===== src/rtl/sample_packer.sv =====
// Packs SAMPLE_LEN-bit probe samples LSB-first into DATA_LEN-bit words for the capture FIFO.
// Optional build macro PACKER_CHANGE_ONLY_EN: accept a sample only when it differs from the last accepted one.
module sample_packer #(
    parameter int DATA_LEN   = 32,
    parameter int SAMPLE_LEN = 8
) (
    input  logic                  clk_wr,
    input  logic                  rst_n,
    input  logic                  en_i,
    input  logic                  sample_valid_i,
    input  logic [SAMPLE_LEN-1:0] sample_i,
    input  logic                  full_i,
    output logic [DATA_LEN-1:0]   data_o,
    output logic                  wen_o,
    output logic                  overflow_o,
    output logic                  busy_o
);

    localparam int SPW    = DATA_LEN / SAMPLE_LEN;
    localparam int SLOT_W = (SPW > 1) ? $clog2(SPW) : 1;
    localparam logic [SLOT_W-1:0] LAST_SLOT = SLOT_W'(SPW - 1);

    typedef enum logic [1:0] {
        IDLE  = 2'd0,
        PACK  = 2'd1,
        FLUSH = 2'd2
    } state_t;

    state_t                state_reg;
    state_t                state_next;
    logic [SLOT_W-1:0]     slot_reg;
    logic [DATA_LEN-1:0]   acc_reg;
    logic [DATA_LEN-1:0]   out_reg;
    logic                  pending_reg;
    logic                  overflow_reg;

    logic [DATA_LEN-1:0]   word_ins;
    logic                  changed;
    logic                  free;
    logic                  start;
    logic                  accept;
    logic                  complete;
    logic                  flush_load;

    // Accumulator with the incoming sample dropped into the current slot.
    genvar gi;
    generate
        for (gi = 0; gi < SPW; gi++) begin : g_slot
            assign word_ins[gi*SAMPLE_LEN +: SAMPLE_LEN] =
                (slot_reg == SLOT_W'(gi)) ? sample_i : acc_reg[gi*SAMPLE_LEN +: SAMPLE_LEN];
        end
    endgenerate

`ifdef PACKER_CHANGE_ONLY_EN
    logic [SAMPLE_LEN-1:0] last_reg;
    logic                  first_reg;

    assign changed = first_reg || (sample_i != last_reg);

    always_ff @(posedge clk_wr or negedge rst_n) begin
        if (!rst_n) begin
            last_reg  <= '0;
            first_reg <= 1'b0;
        end else if (start) begin
            first_reg <= 1'b1;
        end else if (accept) begin
            last_reg  <= sample_i;
            first_reg <= 1'b0;
        end
    end
`else
    assign changed = 1'b1;
`endif

    assign wen_o      = pending_reg & ~full_i;
    assign data_o     = out_reg;
    assign overflow_o = overflow_reg;
    assign busy_o     = (state_reg != IDLE) || pending_reg;

    // The output register is free if empty or being drained this very cycle.
    assign free       = !pending_reg || wen_o;
    assign start      = (state_reg == IDLE) && en_i;
    assign accept     = (state_reg == PACK) && en_i && sample_valid_i && changed;
    assign complete   = accept && (slot_reg == LAST_SLOT);
    assign flush_load = (state_reg == FLUSH) && free;

    always_ff @(posedge clk_wr or negedge rst_n) begin
        if (!rst_n) begin
            state_reg <= IDLE;
        end else begin
            state_reg <= state_next;
        end
    end

    always_comb begin
        state_next = state_reg;
        case (state_reg)
            IDLE: begin
                if (en_i) begin
                    state_next = PACK;
                end
            end
            PACK: begin
                if (!en_i) begin
                    state_next = (slot_reg != '0) ? FLUSH : IDLE;
                end
            end
            FLUSH: begin
                if (free) begin
                    state_next = IDLE;
                end
            end
            default: state_next = IDLE;
        endcase
    end

    always_ff @(posedge clk_wr or negedge rst_n) begin
        if (!rst_n) begin
            slot_reg     <= '0;
            acc_reg      <= '0;
            out_reg      <= '0;
            pending_reg  <= 1'b0;
            overflow_reg <= 1'b0;
        end else begin
            if (wen_o) begin
                pending_reg <= 1'b0;
            end
            if (start) begin
                slot_reg     <= '0;
                acc_reg      <= '0;
                overflow_reg <= 1'b0;
            end
            if (accept) begin
                if (complete) begin
                    slot_reg <= '0;
                    acc_reg  <= '0;
                    if (free) begin
                        out_reg     <= word_ins;
                        pending_reg <= 1'b1;
                    end else begin
                        overflow_reg <= 1'b1;
                    end
                end else begin
                    slot_reg <= slot_reg + SLOT_W'(1);
                    acc_reg  <= word_ins;
                end
            end
            // Unused upper slots of a partial word are already zero in the accumulator.
            if (flush_load) begin
                out_reg     <= acc_reg;
                pending_reg <= 1'b1;
                slot_reg    <= '0;
                acc_reg     <= '0;
            end
        end
    end

endmodule


===== config.mk =====
export PLATFORM = ihp-sg13g2
export DESIGN_NAME = sample_packer
export DESIGN_NICKNAME = d
export VERILOG_FILES = /design/src/rtl/sample_packer.sv
export SDC_FILE = /design/constraint.sdc
export NUM_CORES = 1
export LEC_CHECK = 0
export BUFFER_PORTS_ARGS = -buffer_cell sg13g2_buf_2
export CAP_MARGIN = 25
export CORE_MARGIN = 17
export CORE_UTILIZATION = 50
export CTS_CLUSTER_DIAMETER = 150
export DETAILED_ROUTE_END_ITERATION = 7
export GPL_ROUTABILITY_DRIVEN = 0
export HOLD_SLACK_MARGIN = 0.02
export PLACE_DENSITY = 0.69
export SYNTH_ARGS = -nofsm -noshare
export SYNTH_HDL_FRONTEND = slang
export SYNTH_SLANG_ARGS = --single-unit

===== constraint.sdc =====
create_clock -name clk_wr -period 3.04 [get_ports clk_wr]
set_input_delay 0.608 -clock clk_wr [delete_from_list [all_inputs] [get_ports clk_wr]]
set_output_delay 0.608 -clock clk_wr [all_outputs]
set_load 0.01 [all_outputs]

==> impl_metrics.tcl, run 1 <==
set metrics [dict create \
    cp.required_ps 3250 \
    p_leak_nw 339.6 \
    pin_count 48 \
    wl_metal2_um 5231 \
    drv_fanout 1 \
    cts_root_buffer "buf_4" \
    dr.first_iter.drc_count 91 \
    min_period_ps 1584 \
    yosysSeqAreaShare_pct 56.39 \
    switchingPower_uw 432.8 \
    hold_end "acc_reg[24]" \
    reg2reg_slack_ps 1510 \
    grt_setup_unrepaired "false" \
    path_max_fanout 8 \
    syn_nets 294 \
    num_vias 2229 \
    critPathLaunchType "input port" \
    internal_power_mw 1.974 \
    syn_area_um2 6082 \
    max-clock-path-buffers 2 \
    synth.most_common_cell "mux2_1" \
    clock_skew_ps 6.475 \
    end_kind "flop" \
    portBuffers 47 \
    setup_violations 0 \
    post_cts_resized 0 \
    final_nets 368 \
    violations "max-fanout violations" \
    area_growth_pct 13.99 \
    hold_depth 2 \
    worst_ir_drop_vdd_mv 3.440 \
    yosys_warnings 1 \
    detail-route-antenna-nets 0 \
    min_path_type "reg2reg" \
    switching_share_pct 17.98 \
    synthTopCellsByArea "dfrbpq_1, mux2_1, a21o_1, o21ai_1, a22oi_1" \
    combPwrFrac_pct 12.0 \
    drt_wl_total_um 10180 \
    grt_max_degree 17 \
    hold_viol_final 0 \
    clock_sinks 70 \
    initial_utilization_pct 52.28 \
    grt_pass1_vias 2484 \
    row_count 28 \
    drc 0 \
    tns_ps 0 \
    clkPwrFrac_pct 27.5 \
    overflow 0 \
    well_tap_count 0 \
    max_slew_margin_pct 73.89 \
    holdBufCountCts 0 \
    cts-htree-levels 4 \
    power.total_mw 2.407 \
    period_share_pct 52.09 \
    grtUsageTotal_pct 7.102 \
    antenna_cells 0 \
    final_core_util_pct 59.59 \
    metal3WireLength_um 4795 \
    fp.dieArea_um2 20820 \
    synth_ff_type "dfrbpq_1" \
    synth_seq_cells 70 \
    wl_metal4_um 151 \
    coreArea_um2 11630 \
    wl_per_cell_um 28.04 \
    timing.rr.end "data_o[8]" \
    tightestPinTransition_ps 654.8 \
    drv_cap 0 \
    seqPwrFrac_pct 60.4 \
    cts_post_setup_buffers_inserted 0 \
    hp-start "acc_reg[24]" \
    die_h_um 144.3 \
    cts_buffers 17 \
    drive_gt1_share_pct 20.39 \
    cts_tree "done" \
    antenna_found_initial 0 \
    synth_area_leader_cell "dfrbpq_1" \
    critPathKind "in2reg" \
    insertion_delay_ps 330 \
    yosys-top-cells-count "mux2_1, dfrbpq_1, inv_1" \
    yosys.area.top_type_share_pct 56.39 \
    syn_avg_cell_area_um2 21.64 \
    fp.dieW_um 144.3 \
    slew_viol_final 0 \
    worstPathArrival_ps 1800 \
    synth_cell_types 26 \
    drtPass1Iterations 4 \
    fmax_mhz 631.5 \
    hold_slack_ps 268.4 \
    power_density_nw_per_um2 347.2 \
    synth_cells 281 \
    dpl.hpwl_um 7511 \
    viasPerCell 6.140 \
    status "finished, violations left" \
    r2r_cells 6 \
    r2r-start "state_reg[1]" \
    grt_first_pass_wirelength_um 16680 \
    cts.clk_slew.worst_paths_ps 30 \
]
-- layer usage --
| metal | vias up | share of wire (%) | GRT usage (%) |
|---|---|---|---|
| Metal1 | 1185 | - | - |
| Metal3 | 27 | 47 | 11.87 |
| Metal5 | - | 0 | 0 |
| Metal2 | 1017 | 51 | 16.98 |
| Metal4 | 0 | 1.5 | 0.1753 |
-- final cells by class --
| cell class | instances | area (µm²) |
|---|---|---|
| Timing Repair Buffer | 69 | 586.1 |
| Clock inverter | 10 | 54.43 |
| Inverter | 20 | 110.7 |
| Fill cell | 579 | 4701 |
| Sequential cell | 70 | 3429 |
| Clock buffer | 17 | 391.9 |
| Multi-Input combinational cell | 177 | 2361 |
-- critical path, stage by stage --
cell      delay [ps]
buf_2             70
nand3b_1         260
nor3_2           120
o21ai_1          160
buf_1            210
buf_1            210
mux2_1           170
-- how the worst max path moves through the flow --
| stage | from | endpoint | slack (ps) | depth (start not counted) |
|---|---|---|---|---|
| floorplan | en_i | data_o[0] | 1680 | 7 |
| global placement | en_i | data_o[11] | 1160 | 7 |
| detailed placement | en_i | data_o[8] | 1120 | 7 |
| CTS | en_i | data_o[8] | 1460 | 7 |
| global route | en_i | data_o[15] | 1360 | 7 |
| finish | en_i | data_o[8] | 1460 | 7 |
-- cells in the final DEF (no fill, tap or decap), types with 15 or more instances in the layout --
cell,Yosys,final
mux2_1,72,72
dfrbpq_1,70,70
buf_2,5,47
inv_1,19,29
buf_1,3,22
a21o_1,17,17
buf_8,3,16
o21ai_1,15,15
-- logic make-up (layout without fill, tap and decap cells) --
family | Yosys count | count (layout) | synth area share [%]
muxes | 72 | 72 | 21.48
DFF | 70 | 70 | 56.39
AOI/OAI and AO/OA | 56 | 56 | 10.02
and+or+nand+nor | 49 | 49 | 7.310
buffers and inverters | 34 | 116 | 4.803
-- metrics by stage --
step                      worst slack [ps]  std cells  area, µm²
final                                 1456        363       6933
after global routing                  1361        363       6933
after CTS                             1462        363       6933
after detailed placement              1122        336       6486
after global placement                1161        336       6486
after floorplan                       1681        281       6082
-- power by group through the flow --
stage | Clock [mW] | Sequential [mW] | Combinational, mW
floorplan | 0 | 1.48 | 0.151
global route | 0.717 | 1.47 | 0.320
detailed placement | 0 | 1.47 | 0.296
global placement | 0 | 1.47 | 0.293
finish | 0.663 | 1.45 | 0.289
CTS | 0.675 | 1.46 | 0.297
No activity file was read; power rests on OpenSTA's default activity.
==> run 2: changes to the inputs <==
--- a/config.mk
+++ b/config.mk
@@ -5,6 +5,7 @@
 export SDC_FILE = /design/constraint.sdc
 export NUM_CORES = 1
 export LEC_CHECK = 0
+export ABC_AREA = 1
 export BUFFER_PORTS_ARGS = -buffer_cell sg13g2_buf_2
 export CAP_MARGIN = 25
 export CORE_MARGIN = 17
@@ -13,7 +14,7 @@
 export DETAILED_ROUTE_END_ITERATION = 7
 export GPL_ROUTABILITY_DRIVEN = 0
 export HOLD_SLACK_MARGIN = 0.02
-export PLACE_DENSITY = 0.69
+export PLACE_DENSITY = 0.71
 export SYNTH_ARGS = -nofsm -noshare
 export SYNTH_HDL_FRONTEND = slang
 export SYNTH_SLANG_ARGS = --single-unit
==> constraint.sdc (replaced) <==
create_clock -name clk_wr -period 1.3 [get_ports clk_wr]
set_input_delay 0.26 -clock clk_wr [delete_from_list [all_inputs] [get_ports clk_wr]]
set_output_delay 0.26 -clock clk_wr [all_outputs]
set_load 0.01 [all_outputs]
==> run 2 against run 1 <==
Non-clock buffer count up 33; highest routed layer unchanged; first-iteration DRC count up 97%; routed wire length up 15%; global-route usage is 0.58 points higher; critical path type is now reg2reg; combinational power grew to 6.8 times the previous value; sequential power grew to 2.8 times the previous value; the run still ends with max-fanout violations unresolved; largest power group unchanged; area after synthesis grew 7.0%; register-to-register slack worse by 1400 ps.
==> impl_metrics.tcl, run 2 <==
set metrics [dict create \
    drt_wl_total_um 11710 \
    drc 0 \
    critPathKind "reg2reg" \
    violations "max-fanout violations" \
    synth_ff_type "dfrbpq_1" \
    switching_share_pct 26.53 \
    switchingPower_mw 2.004 \
    row_count 29 \
    grt_pass1_vias 3116 \
    max-clock-path-buffers 2 \
    area_growth_pct 16.58 \
    grtUsageTotal_pct 7.685 \
    setup_violations 0 \
    yosys.area.top_type_share_pct 52.68 \
    cts_root_buffer "buf_4" \
    syn_avg_cell_area_um2 14.37 \
    final_nets 566 \
    synth_seq_cells 70 \
    clock_sinks 70 \
    end_kind "flop" \
    dr.first_iter.drc_count 179 \
    cp-endpoint "data_o[28]" \
    postLayoutCellArea_um2 7590 \
    pre_cts_slack_ps 86.43 \
    fp.dieArea_um2 21940 \
    cp.required_ps 1520 \
    yosys-top-cells-count "nand2_1, dfrbpq_1, o21ai_1" \
    coreArea_um2 12470 \
    post_cts_resized 0 \
    drive_gt1_share_pct 19.07 \
    p_leak_nw 337.7 \
    power.total_mw 7.554 \
    cts_post_setup_buffers_inserted 0 \
    path_max_fanout 8 \
    synth.most_common_cell "nand2_1" \
    internal_power_mw 5.550 \
    clock_skew_ps 6.260 \
    syn_nets 466 \
    synth_cells 453 \
    pin_count 48 \
    portBuffers 47 \
    cts_buffers 17 \
    r2r_cells 8 \
    fin_ws_ps 157.0 \
    tns_ps 0 \
    period_share_pct 87.93 \
    hold_viol_final 0 \
    viasPerCell 5.463 \
    layout_commonest_cell "nand2_1" \
    r2r-start "slot_reg[0]" \
    slew_viol_final 0 \
    combPwrFrac_pct 26.1 \
    initial_utilization_pct 52.20 \
    wl_per_cell_um 20.87 \
    wl_metal4_um 261 \
    fp.dieW_um 148.1 \
    seqPwrFrac_pct 53.4 \
    cts-htree-levels 4 \
    fmax_mhz 874.9 \
    worst_ir_drop_vdd_mv 22.95 \
    timing.rr.end "data_o[28]" \
    die_h_um 148.1 \
    critical_path_depth 8 \
    worstPathArrival_ps 1360 \
    synthTopCellsByArea "dfrbpq_1, nand2_1, o21ai_1, inv_1, nand2_2" \
    critical_path.most_common_cell "nand2_1" \
    drv_cap 0 \
    drtPass1Iterations 4 \
    num_vias 3065 \
    clkPwrFrac_pct 20.5 \
    status "finished, violations left" \
    slowest_stage "dfrbpq_1" \
    hold_slack_ps 84.19 \
    power_density_nw_per_um2 995.3 \
    critPathBufInv 3 \
    well_tap_count 0 \
    holdBufCountCts 0 \
    tightestPinTransition_ps 217.7 \
    detail-route-antenna-nets 0 \
    placed_cells 534 \
    cts_tree "done" \
    overflow 0 \
    reg2reg_slack_ps 160 \
    final_core_util_pct 60.86 \
    dpl_cell_area_um2 7143 \
    yosys_warnings 1 \
    grt_first_pass_wirelength_um 18930 \
    grt_setup_unrepaired "false" \
    path_delay_family "buffers and inverters" \
    min_period_ps 1143 \
    antenna_found_initial 0 \
    synth_area_leader_cell "dfrbpq_1" \
    drv_fanout 1 \
    dpl.hpwl_um 8738 \
    wl_metal2_um 6224 \
    max_slew_margin_pct 91.32 \
    yosysSeqAreaShare_pct 52.68 \
    cts.clk_slew.worst_paths_ps 30 \
    min_path_type "in2reg" \
    synth_cell_types 19 \
    startpoint "slot_reg[0]" \
    insertion_delay_ps 340 \
    final_cells 561 \
    metal3WireLength_um 5219 \
    syn_area_um2 6510 \
    layout_common_cells "nand2_1, dfrbpq_1, buf_2" \
    antenna_cells 0 \
    worst_path_largest_cell_delay_ps 260 \
    critPathLaunchType "flop" \
    critical_path.cell_chain "nand2_1 -> inv_1 -> nand2_2 -> a21oi_2 -> buf_8 -> buf_2 -> nand2_1 -> nand2_1" \
    grt_max_degree 17 \
]
[run 2: area by class of cell]
class	instances	area [µm²]
clock buffers	17	391.9
clock inverters	10	54.43
fillers	709	4881
inverters	52	292.1
multi-input cells	310	2495
flip-flops and latches	70	3429
repair buffers	102	927.2
[run 2: metal layers]
layer   GRT usage (%)  vias to the layer above  share of wire, %
Metal4              0                        0               2.2
Metal1              -                     1668                 -
Metal3          12.16                       60                45
Metal5              0                        -                 0
Metal2          19.38                     1337                53
[run 2: how the worst min path moves through the flow]
stage,startpoint,to,slack [ps],depth (start not counted)
detailed placement,acc_reg[25],acc_reg[25],260,2
CTS,en_i,state_reg[1],70,2
finish,en_i,state_reg[1],80,2
global route,en_i,state_reg[1],70,2
floorplan,acc_reg[24],acc_reg[24],250,2
global placement,acc_reg[25],acc_reg[25],260,2
[run 2: power by group through the flow]
stage	registers [mW]	clock network [mW]	logic (mW)
after floorplan	4.08	0	1.23
after global placement	4.05	0	1.93
after detailed placement	4.07	0	1.97
after CTS	4.04	1.58	2.00
after global routing	4.09	1.68	2.21
final	4.03	1.55	1.97
[run 2: kinds of logic after synthesis]
kind of cell	Yosys count	synth area share, %
compound gates	77	10.81
buf+inv	73	9.002
flops	70	52.68
simple gates	233	27.51
